--- config.mk ---
export PLATFORM = asap7
export DESIGN_NAME = display_mux_scheduler
export DESIGN_NICKNAME = d
export VERILOG_FILES = /design/src/rtl/display_mux_scheduler.sv
export SDC_FILE = /design/constraint.sdc
export NUM_CORES = 1
export LEC_CHECK = 0
export BUFFER_PORTS_ARGS = -buffer_cell BUFx4_ASAP7_75t_R
export CORE_UTILIZATION = 52
export CORNER = BC
export DETAILED_ROUTE_END_ITERATION = 12
export GPL_ROUTABILITY_DRIVEN = 1
export GPL_TIMING_DRIVEN = 0
export PLACE_DENSITY_LB_ADDON = 0.2
export SLEW_MARGIN = 40
export SYNTH_ARGS = -nofsm -noshare
export SYNTH_HDL_FRONTEND = slang
export SYNTH_SLANG_ARGS = --single-unit
--- constraint.sdc ---
# times in ps, capacitances in fF
create_clock -name clk -period 360 [get_ports clk]
set_clock_uncertainty 5 [all_clocks]
set_input_delay 108 -clock clk [delete_from_list [all_inputs] [get_ports clk]]
set_output_delay 108 -clock clk [all_outputs]
set_load 2 [all_outputs]
--- src/rtl/display_mux_scheduler.sv ---
`default_nettype none
// +--------------------------------------------------------------------------+
// | display_mux_scheduler                                                    |
// | Shares the 4-digit seven-segment display between alert, game and idle    |
// | sources; the winner is switched only at frame boundaries.                |
// | Revision: 1.0                                                            |
// +--------------------------------------------------------------------------+
module display_mux_scheduler #(
   parameter int SCAN_DIV   = 100000,
   parameter int HOLD_BEATS = 4,
   parameter int CODE_BITS  = 5
) (
   input  logic                   clk,
   input  logic                   rst,
   input  logic                   metronome_clk,
   input  logic                   game_en,
   input  logic [4*CODE_BITS-1:0] game_digits,
   input  logic                   alert_req,
   input  logic [4*CODE_BITS-1:0] alert_digits,
   input  logic [4*CODE_BITS-1:0] idle_digits,
   output logic                   alert_busy,
   output logic [1:0]             grant,
   output logic [6:0]             seg,
   output logic [3:0]             an
);

   localparam int DIV_W  = (SCAN_DIV > 1) ? $clog2(SCAN_DIV) : 1;
   localparam int HOLD_W = $clog2(HOLD_BEATS + 1);

   localparam logic [DIV_W-1:0]  DIV_LAST  = DIV_W'(SCAN_DIV - 1);
   localparam logic [HOLD_W-1:0] HOLD_LOAD = HOLD_W'(HOLD_BEATS);
   localparam logic [HOLD_W-1:0] HOLD_ONE  = HOLD_W'(1);

   // Active-low segment patterns, bit order {g,f,e,d,c,b,a}; these mirror
   // the shared SEG_* glyph constants of the DDR definitions.
   localparam logic [6:0] SEG_ZERO             = 7'b1000000;
   localparam logic [6:0] SEG_ONE              = 7'b1111001;
   localparam logic [6:0] SEG_TWO              = 7'b0100100;
   localparam logic [6:0] SEG_THREE            = 7'b0110000;
   localparam logic [6:0] SEG_FOUR             = 7'b0011001;
   localparam logic [6:0] SEG_FIVE             = 7'b0010010;
   localparam logic [6:0] SEG_SIX              = 7'b0000010;
   localparam logic [6:0] SEG_SEVEN            = 7'b1111000;
   localparam logic [6:0] SEG_EIGHT            = 7'b0000000;
   localparam logic [6:0] SEG_NINE             = 7'b0010000;
   localparam logic [6:0] SEG_ARROW_UP         = 7'b1011100;
   localparam logic [6:0] SEG_ARROW_DOWN       = 7'b1100011;
   localparam logic [6:0] SEG_ARROW_LEFT       = 7'b1001110;
   localparam logic [6:0] SEG_ARROW_RIGHT      = 7'b1110100;
   localparam logic [6:0] SEG_ARROW_UP_DOWN    = 7'b1110110;
   localparam logic [6:0] SEG_ARROW_UP_LEFT    = 7'b1011110;
   localparam logic [6:0] SEG_ARROW_UP_RIGHT   = 7'b1111100;
   localparam logic [6:0] SEG_ARROW_DOWN_LEFT  = 7'b1001111;
   localparam logic [6:0] SEG_ARROW_DOWN_RIGHT = 7'b1100111;
   localparam logic [6:0] SEG_ARROW_LEFT_RIGHT = 7'b0111111;
   localparam logic [6:0] SEG_ARROW_NONE       = 7'b0110110;
   localparam logic [6:0] SEG_BLANK            = 7'b1111111;

   typedef enum logic [1:0] {
      GRANT_IDLE  = 2'd0,
      GRANT_GAME  = 2'd1,
      GRANT_ALERT = 2'd2
   } grant_t;

   function automatic logic [6:0] encode(input logic [CODE_BITS-1:0] code);
      logic [6:0] pattern;
      case (code)
         5'd0:    pattern = SEG_ZERO;
         5'd1:    pattern = SEG_ONE;
         5'd2:    pattern = SEG_TWO;
         5'd3:    pattern = SEG_THREE;
         5'd4:    pattern = SEG_FOUR;
         5'd5:    pattern = SEG_FIVE;
         5'd6:    pattern = SEG_SIX;
         5'd7:    pattern = SEG_SEVEN;
         5'd8:    pattern = SEG_EIGHT;
         5'd9:    pattern = SEG_NINE;
         5'd10:   pattern = SEG_ARROW_UP;
         5'd11:   pattern = SEG_ARROW_DOWN;
         5'd12:   pattern = SEG_ARROW_LEFT;
         5'd13:   pattern = SEG_ARROW_RIGHT;
         5'd14:   pattern = SEG_ARROW_UP_DOWN;
         5'd15:   pattern = SEG_ARROW_UP_LEFT;
         5'd16:   pattern = SEG_ARROW_UP_RIGHT;
         5'd17:   pattern = SEG_ARROW_DOWN_LEFT;
         5'd18:   pattern = SEG_ARROW_DOWN_RIGHT;
         5'd19:   pattern = SEG_ARROW_LEFT_RIGHT;
         5'd20:   pattern = SEG_ARROW_NONE;
         default: pattern = SEG_BLANK;
      endcase
      return pattern;
   endfunction

   // Metronome synchronizer and history
   logic s1_q, s1_d, s2_q, s2_d, s3_q, s3_d;
   logic beat;

   // Alert hold
   logic [4*CODE_BITS-1:0] alert_buf_q, alert_buf_d;
   logic [HOLD_W-1:0]      hold_cnt_q, hold_cnt_d;
   logic                   alert_busy_q, alert_busy_d;

   // Scan and frame
   logic [DIV_W-1:0]            div_q, div_d;
   logic [1:0]                  scan_idx_q, scan_idx_d;
   logic [3:0][CODE_BITS-1:0]   frame_q, frame_d;
   grant_t                      grant_q, grant_d;
   logic [6:0]                  seg_q, seg_d;
   logic [3:0]                  an_q, an_d;

   logic [4*CODE_BITS-1:0] win_digits;
   grant_t                 win_grant;
   logic                   div_last;
   logic                   frame_end;

   always_comb begin
      s1_d = metronome_clk;
      s2_d = s1_q;
      s3_d = s2_q;
      beat = s2_q & ~s3_q;
   end

   // A new request always wins over a simultaneous beat and restarts the hold.
   always_comb begin
      alert_buf_d  = alert_buf_q;
      hold_cnt_d   = hold_cnt_q;
      alert_busy_d = alert_busy_q;
      if (alert_req) begin
         alert_buf_d  = alert_digits;
         hold_cnt_d   = HOLD_LOAD;
         alert_busy_d = 1'b1;
      end else if (beat && alert_busy_q) begin
         hold_cnt_d = hold_cnt_q - HOLD_ONE;
         if (hold_cnt_q == HOLD_ONE) begin
            alert_busy_d = 1'b0;
         end
      end
   end

   always_comb begin
      win_digits = idle_digits;
      win_grant  = GRANT_IDLE;
      if (alert_busy_q) begin
         win_digits = alert_buf_q;
         win_grant  = GRANT_ALERT;
      end else if (game_en) begin
         win_digits = game_digits;
         win_grant  = GRANT_GAME;
      end
   end

   always_comb begin
      div_last   = (div_q == DIV_LAST);
      frame_end  = div_last && (scan_idx_q == 2'd3);
      div_d      = div_last ? '0 : div_q + DIV_W'(1);
      scan_idx_d = div_last ? scan_idx_q + 2'd1 : scan_idx_q;
      frame_d    = frame_q;
      grant_d    = grant_q;
      if (frame_end) begin
         frame_d = win_digits;
         grant_d = win_grant;
      end
   end

   // Pin drivers lag scan_idx by one clock so they come straight off flops.
   always_comb begin
      an_d = 4'b1111;
      case (scan_idx_q)
         2'd0:    an_d = 4'b0111;
         2'd1:    an_d = 4'b1011;
         2'd2:    an_d = 4'b1101;
         default: an_d = 4'b1110;
      endcase
      seg_d = encode(frame_q[scan_idx_q]);
   end

   always_ff @(posedge clk or posedge rst) begin
      if (rst) begin
         s1_q         <= 1'b0;
         s2_q         <= 1'b0;
         s3_q         <= 1'b0;
         alert_buf_q  <= '0;
         hold_cnt_q   <= '0;
         alert_busy_q <= 1'b0;
         div_q        <= '0;
         scan_idx_q   <= 2'd0;
         frame_q      <= '1;
         grant_q      <= GRANT_IDLE;
         seg_q        <= SEG_BLANK;
         an_q         <= 4'b1111;
      end else begin
         s1_q         <= s1_d;
         s2_q         <= s2_d;
         s3_q         <= s3_d;
         alert_buf_q  <= alert_buf_d;
         hold_cnt_q   <= hold_cnt_d;
         alert_busy_q <= alert_busy_d;
         div_q        <= div_d;
         scan_idx_q   <= scan_idx_d;
         frame_q      <= frame_d;
         grant_q      <= grant_d;
         seg_q        <= seg_d;
         an_q         <= an_d;
      end
   end

   assign alert_busy = alert_busy_q;
   assign grant      = grant_q;
   assign seg        = seg_q;
   assign an         = an_q;

endmodule
`default_nettype wire
# == Word level (Yosys, flattened, before mapping) ==
# Memory sizes are Yosys's and may differ from the RTL's. A register that Yosys moved wholly into a read port is not among the register bits.
# Index checks and enable logic that the tools add are counted.
# word_totals
mem_bits_ro,224
word_cells,45
output_inout_bits,14
ff_bits,72
inputBits,65
n_memories,1
# classes
muxes,13
n_reduce_logical,6
bitwise_logic,2
magnitude_cmp,1
eq_ne,5
addsub,3
# mem_list
name,depth,width,rd,rd_clocked_by_memory_dff,wr,line,text
(no name shown),32,7,1,1,0,67,case (code)
# ops
cell,n
20-bit 2-to-1 mux,2
17-bit by 1-bit adder with 17-bit output (second input constant),1
17-bit equality test (second input constant),1
17-bit 2-to-1 mux,1
4-bit one-hot mux with 3 select lines,1
5-bit binary-select mux with 2-bit select,1
3-bit 2-to-1 mux,2
5-bit 2-to-1 mux,1
2-bit equality test (second input constant),2
1-bit 2-to-1 mux,4
2-bit nonzero test,2
3-bit by 1-bit equality test with 1-bit output (second input constant),1
2-bit by 3-bit less-than comparator with 1-bit output (second input constant),1
3-bit by 1-bit subtractor with 3-bit output (second input constant),1
2-bit by 1-bit adder with 2-bit output (second input constant),1
2-bit by 1-bit equality test with 1-bit output (second input constant),1
1-bit logical AND,2
2-bit logical NOT,1
2-bit 2-to-1 mux,1
2-bit AND reduction,1
1-bit bitwise AND,1
1-bit inverter,1

# == Logic depth before layout (Yosys ltp) ==
# Gate-level depths: netlist (run 1).
# depth
word_depth,5
mapped_depth,9
ltp_nobuf,6

# == Worst setup path before layout (run 1) ==
# Ideal clock, no wire load.
# synth_timing
path_kind,register to register
from,reg div_q[0]
to,reg div_q[15]
t_arrival_ps,219.7
stages_incl_launch_ff,7
synth_period_minus_slack_ps,239.4
setup_slack_ps,120.6
setup_ps,14.6
t_required_ps,340.4
path_buffers,0
cell_sequence,DFFASRHQNx1 -> OR5x1 -> OR4x1 -> OR2x2 -> OR3x2 -> XOR2x2 -> AND2x2
# synth_via
elab_chain_cells,2
word_cells_on_any_way,3
cone_classes,add/sub: 1; eq/ne: 1; mux: 1
# synth_rtl
element,line,text
start: declaration,104,"logic [DIV_W-1:0] div_q, div_d;"
start signal: assignment,198,div_q <= div_d;
17-bit by 1-bit adder with 17-bit output or 17-bit equality test (tied branches),"155, 153",
17-bit 2-to-1 mux (*),155,div_d = div_last ? '0 : div_q + DIV_W'(1);
via div_d[15],104,
# Mark *: on every way through the listed nets, which the timed path passes. The rest lies on a longest branch.
# A chain may end at the register's enable or synchronous reset.

# == Final worst setup path (run 1) ==
# layout_timing
from,"reg alert_busy_q, in the netlist alert_busy"
to,out alert_busy
# layout_rtl
element,line,text
start: declaration,101,"logic alert_busy_q, alert_busy_d;"
start signal: assignment,197,alert_busy_q <= alert_busy_d;
end: declaration,21,"output logic alert_busy,"
# No word-level cell between the ends.

==> impl_results.md, run 1 <==
* Status: finished clean
* Internal power at 0.418 mW
* RSZ-0062 raised after global routing: no
* Pwr Density at 7370 nW/um2
* Clk slew on worst S/H paths at 19 ps
* Net switching power at 0.164 mW
* Initial Util at 0.531
* Sequential Power Share at 0.469
* Worst Max-Slew Pin Slew at 75.2 ps
* Data arrival, critical path at 182 ps
* Share of layout cells above drive strength 1 at 0.394
* Port Buffer Count at 78
* Number of distinct library cells after synthesis at 30
* Commonest non-fill, non-tap cell in the layout: BUFx4
* Final period utilization at 0.819
* HPWL Detailed at 922 um
* Final number of hold-violating endpoints at 0
* Leak pwr at 47.0 nW
* Die width at 13.0 um
* WP data required at 247 ps
* First-pass GRT wire length at 1940 um
* Core Rows at 40
* Final hold slack at 25.9 ps
* CTS sink count at 79
* # DRC at 0
* Pre-antenna DRT Iters at 2
* Resize count post-CTS at 0
* Slew HR at 0.765
* Syn avg cell area at 0.143 um2
* Worst Path Max Fanout at 10
* GRT Util Overall at 0.0889
* Logic pwr share at 0.145
* Fmax at 3390 MHz
* 1st-iter DRT viols at 128
* Remaining global-route overflow at 0
* Final Slew Violations at 0
* Mapped Area at 62.8 um2
* Period minus WS final at 295 ps
* Via count at 4,339
* Post-synthesis sequential element count at 79
* Clock network power share at 0.386
* Crit path kind: flop to output pin
* Root Driver: BUFx4
* Ys Warns at 1
* CP Capture Type: output pin
* Cell breakdown of the critical path: INVx1 > BUFx2 > BUFx4
* Max-cap violation count at 0
* Final setup vio count at 0
* Io pins at 79
* Core ar. at 118 um2
* Largest net degree at the start of global routing at 34
* Max stage delay on crit path at 51 ps
* Die H at 13.0 um
* Nets at 674
* Vias in the first global route at 4,328
* Critical path startpoint category: flop
* Max H-tree Level at 3
* Register area share after synthesis at 0.477
* Die ar. at 169 um2
* Area delta synth->final at 25.7%
* Commonest non-fill, non-tap cells in the layout: BUFx4 (87), DFFASRHQNx1 (79), TIEHIx1 (79), NAND2x1 (62), INVx1 (54)
* Worst hold path type: flop to flop
* Antenna-violating nets left at 0
* CTS tree: built
* Max rail drop VDD at 0.00370 V
* Routed WL at 1130 um
* Tot Pwr at 0.582 mW
* Antenna Cells at 0
* Placer Congestion at 0.543
* Switching share of power at 0.282
* Clock insertion delay at the later pin of the skew report at 48 ps
* Maximum clock insertion buffer count at 2
* Post-CTS setup buffers at 0
* Cts bufs inserted at 9
* Slowest CP cell: DFFASRHQNx1
* Synthesized instance count at 440
* Vias per cell at 6.25
* Routed len/inst at 1.63 um
* CTS Hold Bufs at 0
[per-layer routing]
metal  wire length [um]  vias to the layer above  GRT usage
M7                    0                        -          0
M6                    0                        0          0
M5                   37                        0     0.0294
M4                  118                       42     0.0369
M3                  573                      223      0.179
M2                  403                     2364      0.193
M1                    -                     1710          -
[worst max-delay path: cells and delay by family (launching register included)]
kind / cells / cell delay (ps)
buffers and inverters: 3 / 79
DFF: 1 / 51
[synth_stat cells]
cell type / instances / area (um2)
AOI22x1: 2 / 0.292
AO22x1: 1 / 0.131
MAJx2: 1 / 0.131
OR3x1: 7 / 0.612
OA211x2: 31 / 3.62
TIEHIx1: 1 / 0.0437
NAND2x1: 62 / 5.42
AND2x2: 33 / 2.89
BUFx2: 25 / 1.82
OR2x2: 9 / 0.787
XNOR2x2: 7 / 1.12
AO32x1: 2 / 0.233
AO21x1: 26 / 2.27
XOR2x2: 9 / 1.44
NAND3x1: 1 / 0.160
DFFASRHQNx1: 79 / 29.9
AND3x1: 11 / 0.962
OA33x2: 2 / 0.292
OR5x1: 5 / 0.583
OR4x1: 3 / 0.306
OR3x2: 1 / 0.102
OAI21x1: 8 / 0.933
OA21x2: 25 / 2.55
NOR3x1: 1 / 0.160
INVx1: 55 / 2.41
NOR2x1: 7 / 0.612
AO21x2: 1 / 0.102
AOI21x1: 23 / 2.68
BUFx3: 1 / 0.0875
AND4x1: 1 / 0.102
[final timing paths]
| kind | start | to | slack (ps) | depth (start not counted) |
|---|---|---|---|---|
| worst max-delay path | alert_busy | alert_busy | 65 | 3 |
| worst min-delay path | s1_q | s2_q | 26 | 1 |
| worst max register to register | div_q[0] | div_q[15] | 104 | 6 |
| worst min register to register | s1_q | s2_q | 26 | 1 |
| max in group asynchronous | rst | frame_q[9] | 203 | 3 |
| min in group asynchronous | rst | div_q[1] | 72 | 2 |
[registers in the layout, indices dropped and copies added, names as in the netlist]
register,flops
alert_buf_q,20
frame_q,20
div_q,17
seg,7
an,4
hold_cnt_q,3
grant,2
scan_idx_q,2
alert_busy,1
s1_q,1
s2_q,1
s3_q,1
[kinds of logic (layout without fill, tap and decap cells)]
logic type,count (synthesis),after routing,share of synthesized area
AOI/OAI and AO/OA,121,121,0.209
xor gates and xnor gates,16,16,0.0409
and+or+nand+nor,141,141,0.202
DFF,79,79,0.477
buffers and inverters,81,177,0.0687
adders and majority gates,1,1,0.00209
other,1,79,0.000696
[power groups by stage]
stage	registers [mW]	logic, mW	clock network (mW)
4_1_cts	0.273	0.0840	0.227
3_5_place_dp	0.281	0.0839	0
3_3_place_gp	0.281	0.0798	0
6_report	0.273	0.0841	0.225
2_1_floorplan	0.280	0.0500	0
5_1_grt	0.273	0.0885	0.237
[area by class of cell]
class,instances,area (um2)
buffer,26,1.91
clock buffer,12,1.46
clock inverter,4,0.321
fill,645,39.4
inverter,55,2.43
multi-input combinational,279,28.5
sequential,79,29.9
tap,80,2.33
tie,79,3.46
timing repair buffer,80,8.60
[metrics by stage]
stage,setup TNS [ps],instance area [um2],setup slack [ps],std cells,util
finish,0,79.0,65.1,694,0.667
global route,0,79.0,58.4,694,0.667
CTS,0,79.0,64.7,694,0.667
detailed placement,0,77.2,107,678,0.652
global placement,-1865,76.5,-62.3,676,0.646
floorplan,0,66.2,5.03,518,-
Power figures use the tool's default switching activity.
==> run 2, diff against run 1 <==
- clock period: 360 -> 260 ps (I/O delays scaled with it)
==> run 2 against run 1 <==
First-iteration DRC count fell by 45%. Sequential cell count unchanged. Global-route usage shrank 0.083 points. Sequential share of layout area did not move. Utilization is the same. Combinational power increased by 38%. Final area did not move. Clock-buffer cell count did not move. Final cell count decreased by 0.14%. Via count rose by 0.39%. Die area is the same. Largest power group unchanged.
==> impl_results.md, run 2 (synthesized netlist as in run 1, its figures left out) <==
* Vias per cell at 6.29 (was 6.25)
* Fmax at 3950 MHz
* Final period utilization at 0.973
* Remaining global-route overflow at 0 (unchanged)
* Commonest non-fill, non-tap cells in the layout: BUFx4 (87), DFFASRHQNx1 (79), TIEHIx1 (79), NAND2x1 (62), INVx1 (53) (was BUFx4 (87), DFFASRHQNx1 (79), TIEHIx1 (79), NAND2x1 (62), INVx1 (54))
* Area delta synth->final at 25.7% (unchanged)
* Final number of hold-violating endpoints at 0 (unchanged)
* GRT Util Overall at 0.0880 (was 0.0889)
* Leak pwr at 47.0 nW (about the same)
* Die H at 13.0 um (unchanged)
* Via count at 4,356 (was 4,339)
* 1st-iter DRT viols at 70 (was 128)
* CP delay by family, top: simple AND/OR/NAND/NOR gates (was buffers and inverters)
* WL M4 at 119 um (was 118 um)
* CTS tree: built (unchanged)
* Pre-antenna DRT Iters at 3 (was 2)
* Cts bufs inserted at 9 (unchanged)
* Largest net degree at the start of global routing at 80 (was 34)
* M3 wire len at 562 um (was 573 um)
* Status: finished clean (unchanged)
* Worst hold path type: flop to flop (unchanged)
* Critical path startpoint category: flop (unchanged)
* Nets at 673 (was 674)
* Final setup vio count at 0 (unchanged)
* Routed WL at 1120 um (was 1130 um)
* Antenna Cells at 0 (unchanged)
* Period minus WS final at 253 ps
* WP data required at 289 ps (was 247 ps)
* Pwr Density at 10,200 nW/um2 (was 7370 nW/um2)
* Total negative slack at 0 ps (unchanged)
* CTS sink count at 79 (unchanged)
* Final Slew Violations at 0 (unchanged)
* RSZ-0062 raised after global routing: no (unchanged)
* First-pass GRT wire length at 1940 um (about the same)
* Max rail drop VDD at 0.00644 V (was 0.00370 V)
* Die ar. at 169 um2 (unchanged)
* Commonest non-fill, non-tap cell in the layout: BUFx4 (unchanged)
* Worst Path Buf+Inv at 0 (was 3)
* Die width at 13.0 um (unchanged)
* Cell breakdown of the critical path: OR5x2 > OR4x1 > OR2x2 > OR3x2 > XOR2x2 > AND2x2 (was INVx1 > BUFx2 > BUFx4)
* Core ar. at 118 um2 (unchanged)
* Max stage delay on crit path at 56 ps (was 51 ps)
* Initial Util at 0.531 (unchanged)
* Maximum clock insertion buffer count at 2 (unchanged)
* Max-cap violation count at 0 (unchanged)
* Core Rows at 40 (unchanged)
* Data arrival, critical path at 282 ps (was 182 ps)
* Top flop regs: alert_buf_q: 20 flops, frame_q: 20 flops, div_q: 17 flops (unchanged)
* Io pins at 79 (unchanged)
* Port Buffer Count at 78 (unchanged)
* Vias in the first global route at 4,276 (was 4,328)
* Worst Path Max Fanout at 7 (was 10)
* Clock insertion delay at the later pin of the skew report at 47 ps (was 48 ps)
* Worst Max-Slew Pin Slew at 75.9 ps (was 75.2 ps)
* Crit path kind: flop to flop (was flop to output pin)
* # DRC at 0 (unchanged)
* CP Capture Type: flop (was output pin)
* Slew HR at 0.763 (was 0.765)
* Register Area at 29.9 um2 (unchanged)
* Antenna-violating nets left at 0 (unchanged)
* Slowest CP cell: DFFASRHQNx1 (unchanged)
* Multi-input logic area at 28.5 um2 (about the same)
* M2 wire length at 399 um (was 403 um)
* Placer Congestion at 0.542 (was 0.543)
* Tot Pwr at 0.809 mW (was 0.582 mW)
* Max H-tree Level at 3 (unchanged)
* Clk slew on worst S/H paths at 19 ps (about the same)
* HPWL Detailed at 892 um (was 922 um)
* Root Driver: BUFx4 (unchanged)
* Fill cell total of the finished layout at 634 (was 645)
* Routed len/inst at 1.62 um (was 1.63 um)
* Share of layout cells above drive strength 1 at 0.396 (was 0.394)
run 2: changes by cell type in the layout (fill, tap and decap cells not counted), sizes merged:
cell / change
BUF: -1
run 2: final cells by class:
class	instances	area share
well taps	80	0.0295
tie cells	79	0.0438
flip-flops and latches	79	0.379
plain buffers	25	0.0233
clock inverters	4	0.00406
repair buffers	80	0.109
clock buffers	12	0.0190
inverters	55	0.0310
multi-input cells	279	0.361
run 2: worst paths after layout:
path                           from        end  slack, ps  depth (start not counted)
hold / removal                 s1_q       s2_q         26                          1
setup / recovery           div_q[0]  div_q[15]          7                          6
max in group asynchronous       rst     seg[6]        123                          4
min in group asynchronous       rst   grant[0]         40                          2
setup reg to reg           div_q[0]  div_q[15]          7                          6
hold reg to reg                s1_q       s2_q         26                          1
run 2: through the flow:
stage	hold WS (ps)	setup slack, ps	cell area (um2)	instances	utilization
global route	24.1	0.430	79.0	693	0.667
detailed placement	26.6	8.44	76.5	676	0.647
global placement	26.0	8.64	76.5	676	0.646
finish	26.4	6.94	79.0	693	0.667
CTS	26.4	4.20	78.4	692	0.662
floorplan	25.8	20.6	66.2	518	-
run 2: where the power goes:
part | switching (mW) | internal (mW)
combinational | 0.0541 | 0.0622
sequential | 0.0100 | 0.368
clock | 0.163 | 0.152
total | 0.227 | 0.582
run 2: metal layers:
layer  part of all wire  GRT usage  vias to the layer above
M7                    0          0                        -
M6                    0          0                        0
M5                0.035     0.0304                        2
M4                 0.11     0.0349                       46
M3                 0.50      0.175                      249
M2                 0.36      0.194                     2351
M1                    -          -                     1708
run 2: repair_timing:
action                                  CTS  global route
setup buffers                             0             0
resized for setup                         1             1
endpoints found under the setup margin    1             2
gates cloned                              0             0
hold buffers                              0             0
==> run 3, diff against run 2 <==
==> constraint.sdc (replaced) <==
# times in ps, capacitances in fF
create_clock -name clk -period 260 [get_ports clk]
set_clock_uncertainty 5 [all_clocks]
set_input_delay 13 -clock clk [delete_from_list [all_inputs] [get_ports clk]]
set_output_delay 13 -clock clk [all_outputs]
set_load 2 [all_outputs]
==> run 3 against run 2 <==
Hold slack lost 25 ps. First-iteration DRC count increased by 50%. Power increased by 1.8%. Worst setup slack better by 1.2 ps. Maximum frequency increased by 0.49%. Largest power group unchanged. Critical path depth unchanged. Wire length up 5.6%. Largest cell class unchanged. Sequential share of layout area shrank 1.9 points.
==> impl_results.md, run 3 (synthesized netlist as in run 1, its figures left out) <==
* Pwr Density at 9920 nW/um2 (was 10,200 nW/um2)
* Crit path kind: flop to flop (unchanged)
* Hold Startpoint: alert_req (was s1_q)
* WP data required at 289 ps (about the same)
* Reg2reg path depth at 6 (unchanged)
* Leak pwr at 49.6 nW (was 47.0 nW)
* Die width at 13.0 um (unchanged)
* Final period utilization at 0.969 (was 0.973)
* Antenna Cells at 0 (unchanged)
* CTS tree: built (unchanged)
* Final number of hold-violating endpoints at 0 (unchanged)
* Core Rows at 40 (unchanged)
* Vias in the first global route at 4,572 (was 4,276)
* Root Driver: BUFx4 (unchanged)
* Core ar. at 118 um2 (unchanged)
* RSZ-0062 raised after global routing: no (unchanged)
* Top flop regs: alert_buf_q: 20 flops, frame_q: 20 flops, div_q: 17 flops (unchanged)
* Nets at 729 (was 673)
* Max H-tree Level at 3 (unchanged)
* Placer Congestion at 0.543 (was 0.542)
* Maximum clock insertion buffer count at 2 (unchanged)
* Max-cap violation count at 0 (unchanged)
* Commonest non-fill, non-tap cells in the layout: BUFx4 (87), BUFx2 (79), DFFASRHQNx1 (79), TIEHIx1 (79), NAND2x1 (62) (was BUFx4 (87), DFFASRHQNx1 (79), TIEHIx1 (79), NAND2x1 (62), INVx1 (53))
* Vias per cell at 6.12 (was 6.29)
* Register Area at 29.9 um2 (unchanged)
* Status: finished clean (unchanged)
* Io pins at 79 (unchanged)
* Reg-to-Reg Start: div_q[1] (was div_q[0])
* Worst Path Max Fanout at 7 (unchanged)
* Area delta synth->final at 32.2% (was 25.7%)
* # DRC at 0 (unchanged)
* Fmax at 3970 MHz (was 3950 MHz)
* Worst r2r dst: div_q[15] (unchanged)
* Largest net degree at the start of global routing at 34 (was 80)
* Critical path startpoint category: flop (unchanged)
* Share of layout cells above drive strength 1 at 0.445 (was 0.396)
* Remaining global-route overflow at 0 (unchanged)
* Port Buffer Count at 78 (unchanged)
* Worst hold path type: primary input to flop (was flop to flop)
* Final setup vio count at 0 (unchanged)
* Period minus WS final at 252 ps (was 253 ps)
* Initial Util at 0.531 (unchanged)
* Commonest non-fill, non-tap cell in the layout: BUFx4 (unchanged)
* Fin area at 83.0 um2 (was 79.0 um2)
* Clock insertion delay at the later pin of the skew report at 48 ps (was 47 ps)
* Data arrival, critical path at 281 ps (was 282 ps)
* Multi-input logic area at 28.5 um2 (unchanged)
* WHS Endpoint: alert_buf_q[17] (was s2_q)
* Routed WL at 1180 um (was 1120 um)
* Clk slew on worst S/H paths at 19 ps (about the same)
* Fill cell total of the finished layout at 604 (was 634)
* Slew HR at 0.754 (was 0.763)
* Cts bufs inserted at 9 (unchanged)
* CP Capture Type: flop (unchanged)
* Die ar. at 169 um2 (unchanged)
* 1st-iter DRT viols at 105 (was 70)
* Tot Pwr at 0.824 mW (was 0.809 mW)
* Reg2reg setup slack at 8 ps (was 7 ps)
* Final Slew Violations at 0 (unchanged)
* Routed len/inst at 1.58 um (was 1.62 um)
* Die H at 13.0 um (unchanged)
* Pre-antenna DRT Iters at 3 (unchanged)
* Worst Hold Depth at 4 (was 1)
* Placed Area at 77.2 um2 (was 76.5 um2)
* First-pass GRT wire length at 2010 um (was 1940 um)
* CTS sink count at 79 (unchanged)
* HPWL Detailed at 922 um (was 892 um)
* GRT Util Overall at 0.0918 (was 0.0880)
* Via count at 4,586 (was 4,356)
* Worst Max-Slew Pin Slew at 78.6 ps (was 75.9 ps)
* Max rail drop VDD at 0.00514 V (was 0.00644 V)
* Antenna-violating nets left at 0 (unchanged)
-- run 3: cell count changes in the layout (fill, tap and decap cells not counted) --
cell    before  now
BUFx8        2    0
BUFx3        1    3
INVx2        1    0
BUFx12       1    2
BUFx2       24   79
INVx1       53   54
-- run 3: power breakdown --
| part | leakage [nW] | internal, mW | switching, mW | total, mW |
|---|---|---|---|---|
| Sequential | 9.51 | 0.368 | 0.0102 | 0.378 |
| Clock | 1.41 | 0.148 | 0.163 | 0.311 |
| Combinational | 38.6 | 0.0755 | 0.0587 | 0.134 |
| Total | 49.6 | 0.592 | 0.232 | 0.824 |
-- run 3: how the worst max path moves through the flow --
| stage | startpoint | endpoint | slack [ps] |
|---|---|---|---|
| 6_report | div_q[1] | div_q[15] | 8 |
| 5_1_grt | div_q[1] | div_q[15] | 3 |
| 3_5_place_dp | div_q[0] | div_q[15] | 7 |
| 3_3_place_gp | rst | frame_q[9] | -67 |
| 2_1_floorplan | rst | an[0] | 0.03 |
| 4_1_cts | div_q[0] | div_q[15] | 3 |
-- run 3: final cells by class --
| type | count | area share |
|---|---|---|
| Sequential cell | 79 | 0.361 |
| Multi-Input combinational cell | 279 | 0.344 |
| Timing Repair Buffer | 135 | 0.152 |
| Tie cell | 79 | 0.0416 |
| Inverter | 55 | 0.0293 |
| Tap cell | 80 | 0.0281 |
| Buffer | 26 | 0.0230 |
| Clock buffer | 12 | 0.0176 |
| Clock inverter | 4 | 0.00386 |
-- run 3: metrics by stage --
step / setup slack [ps] / TNS, ps / utilization / cells / hold WS, ps
2_1_floorplan: 0.0292 / 0 / - / 518 / -1.97
3_3_place_gp: -67.3 / -2020 / 0.646 / 676 / 14.3
3_5_place_dp: 6.78 / 0 / 0.652 / 678 / 14.3
4_1_cts: 3.36 / 0 / 0.695 / 740 / 0.252
5_1_grt: 3.29 / 0 / 0.701 / 749 / 0.0510
6_report: 8.17 / 0 / 0.701 / 749 / 1.28
-- run 3: timing repair --
item / in CTS / in global routing
resized for setup: 0 / 1
setup endpoints to repair: 0 / 1
endpoints found under the hold margin: 48 / 7
hold buffers: 46 / 7
setup buffers: 0 / 2
-- run 3: metal layers --
layer	wire, um	part of all wire	track usage
M2	415	0.35	0.193
M3	615	0.52	0.192
M4	113	0.095	0.0352
M5	39	0.033	0.0309
M6	0	0	0
M7	0	0	0
-- run 3: critical path: stages, from the launching register on --
cell and delay [ps]:
DFFASRHQNx1 54, OR5x2 50, OR4x1 35, OR2x2 23, OR3x2 30, XOR2x2 26, AND2x2 14
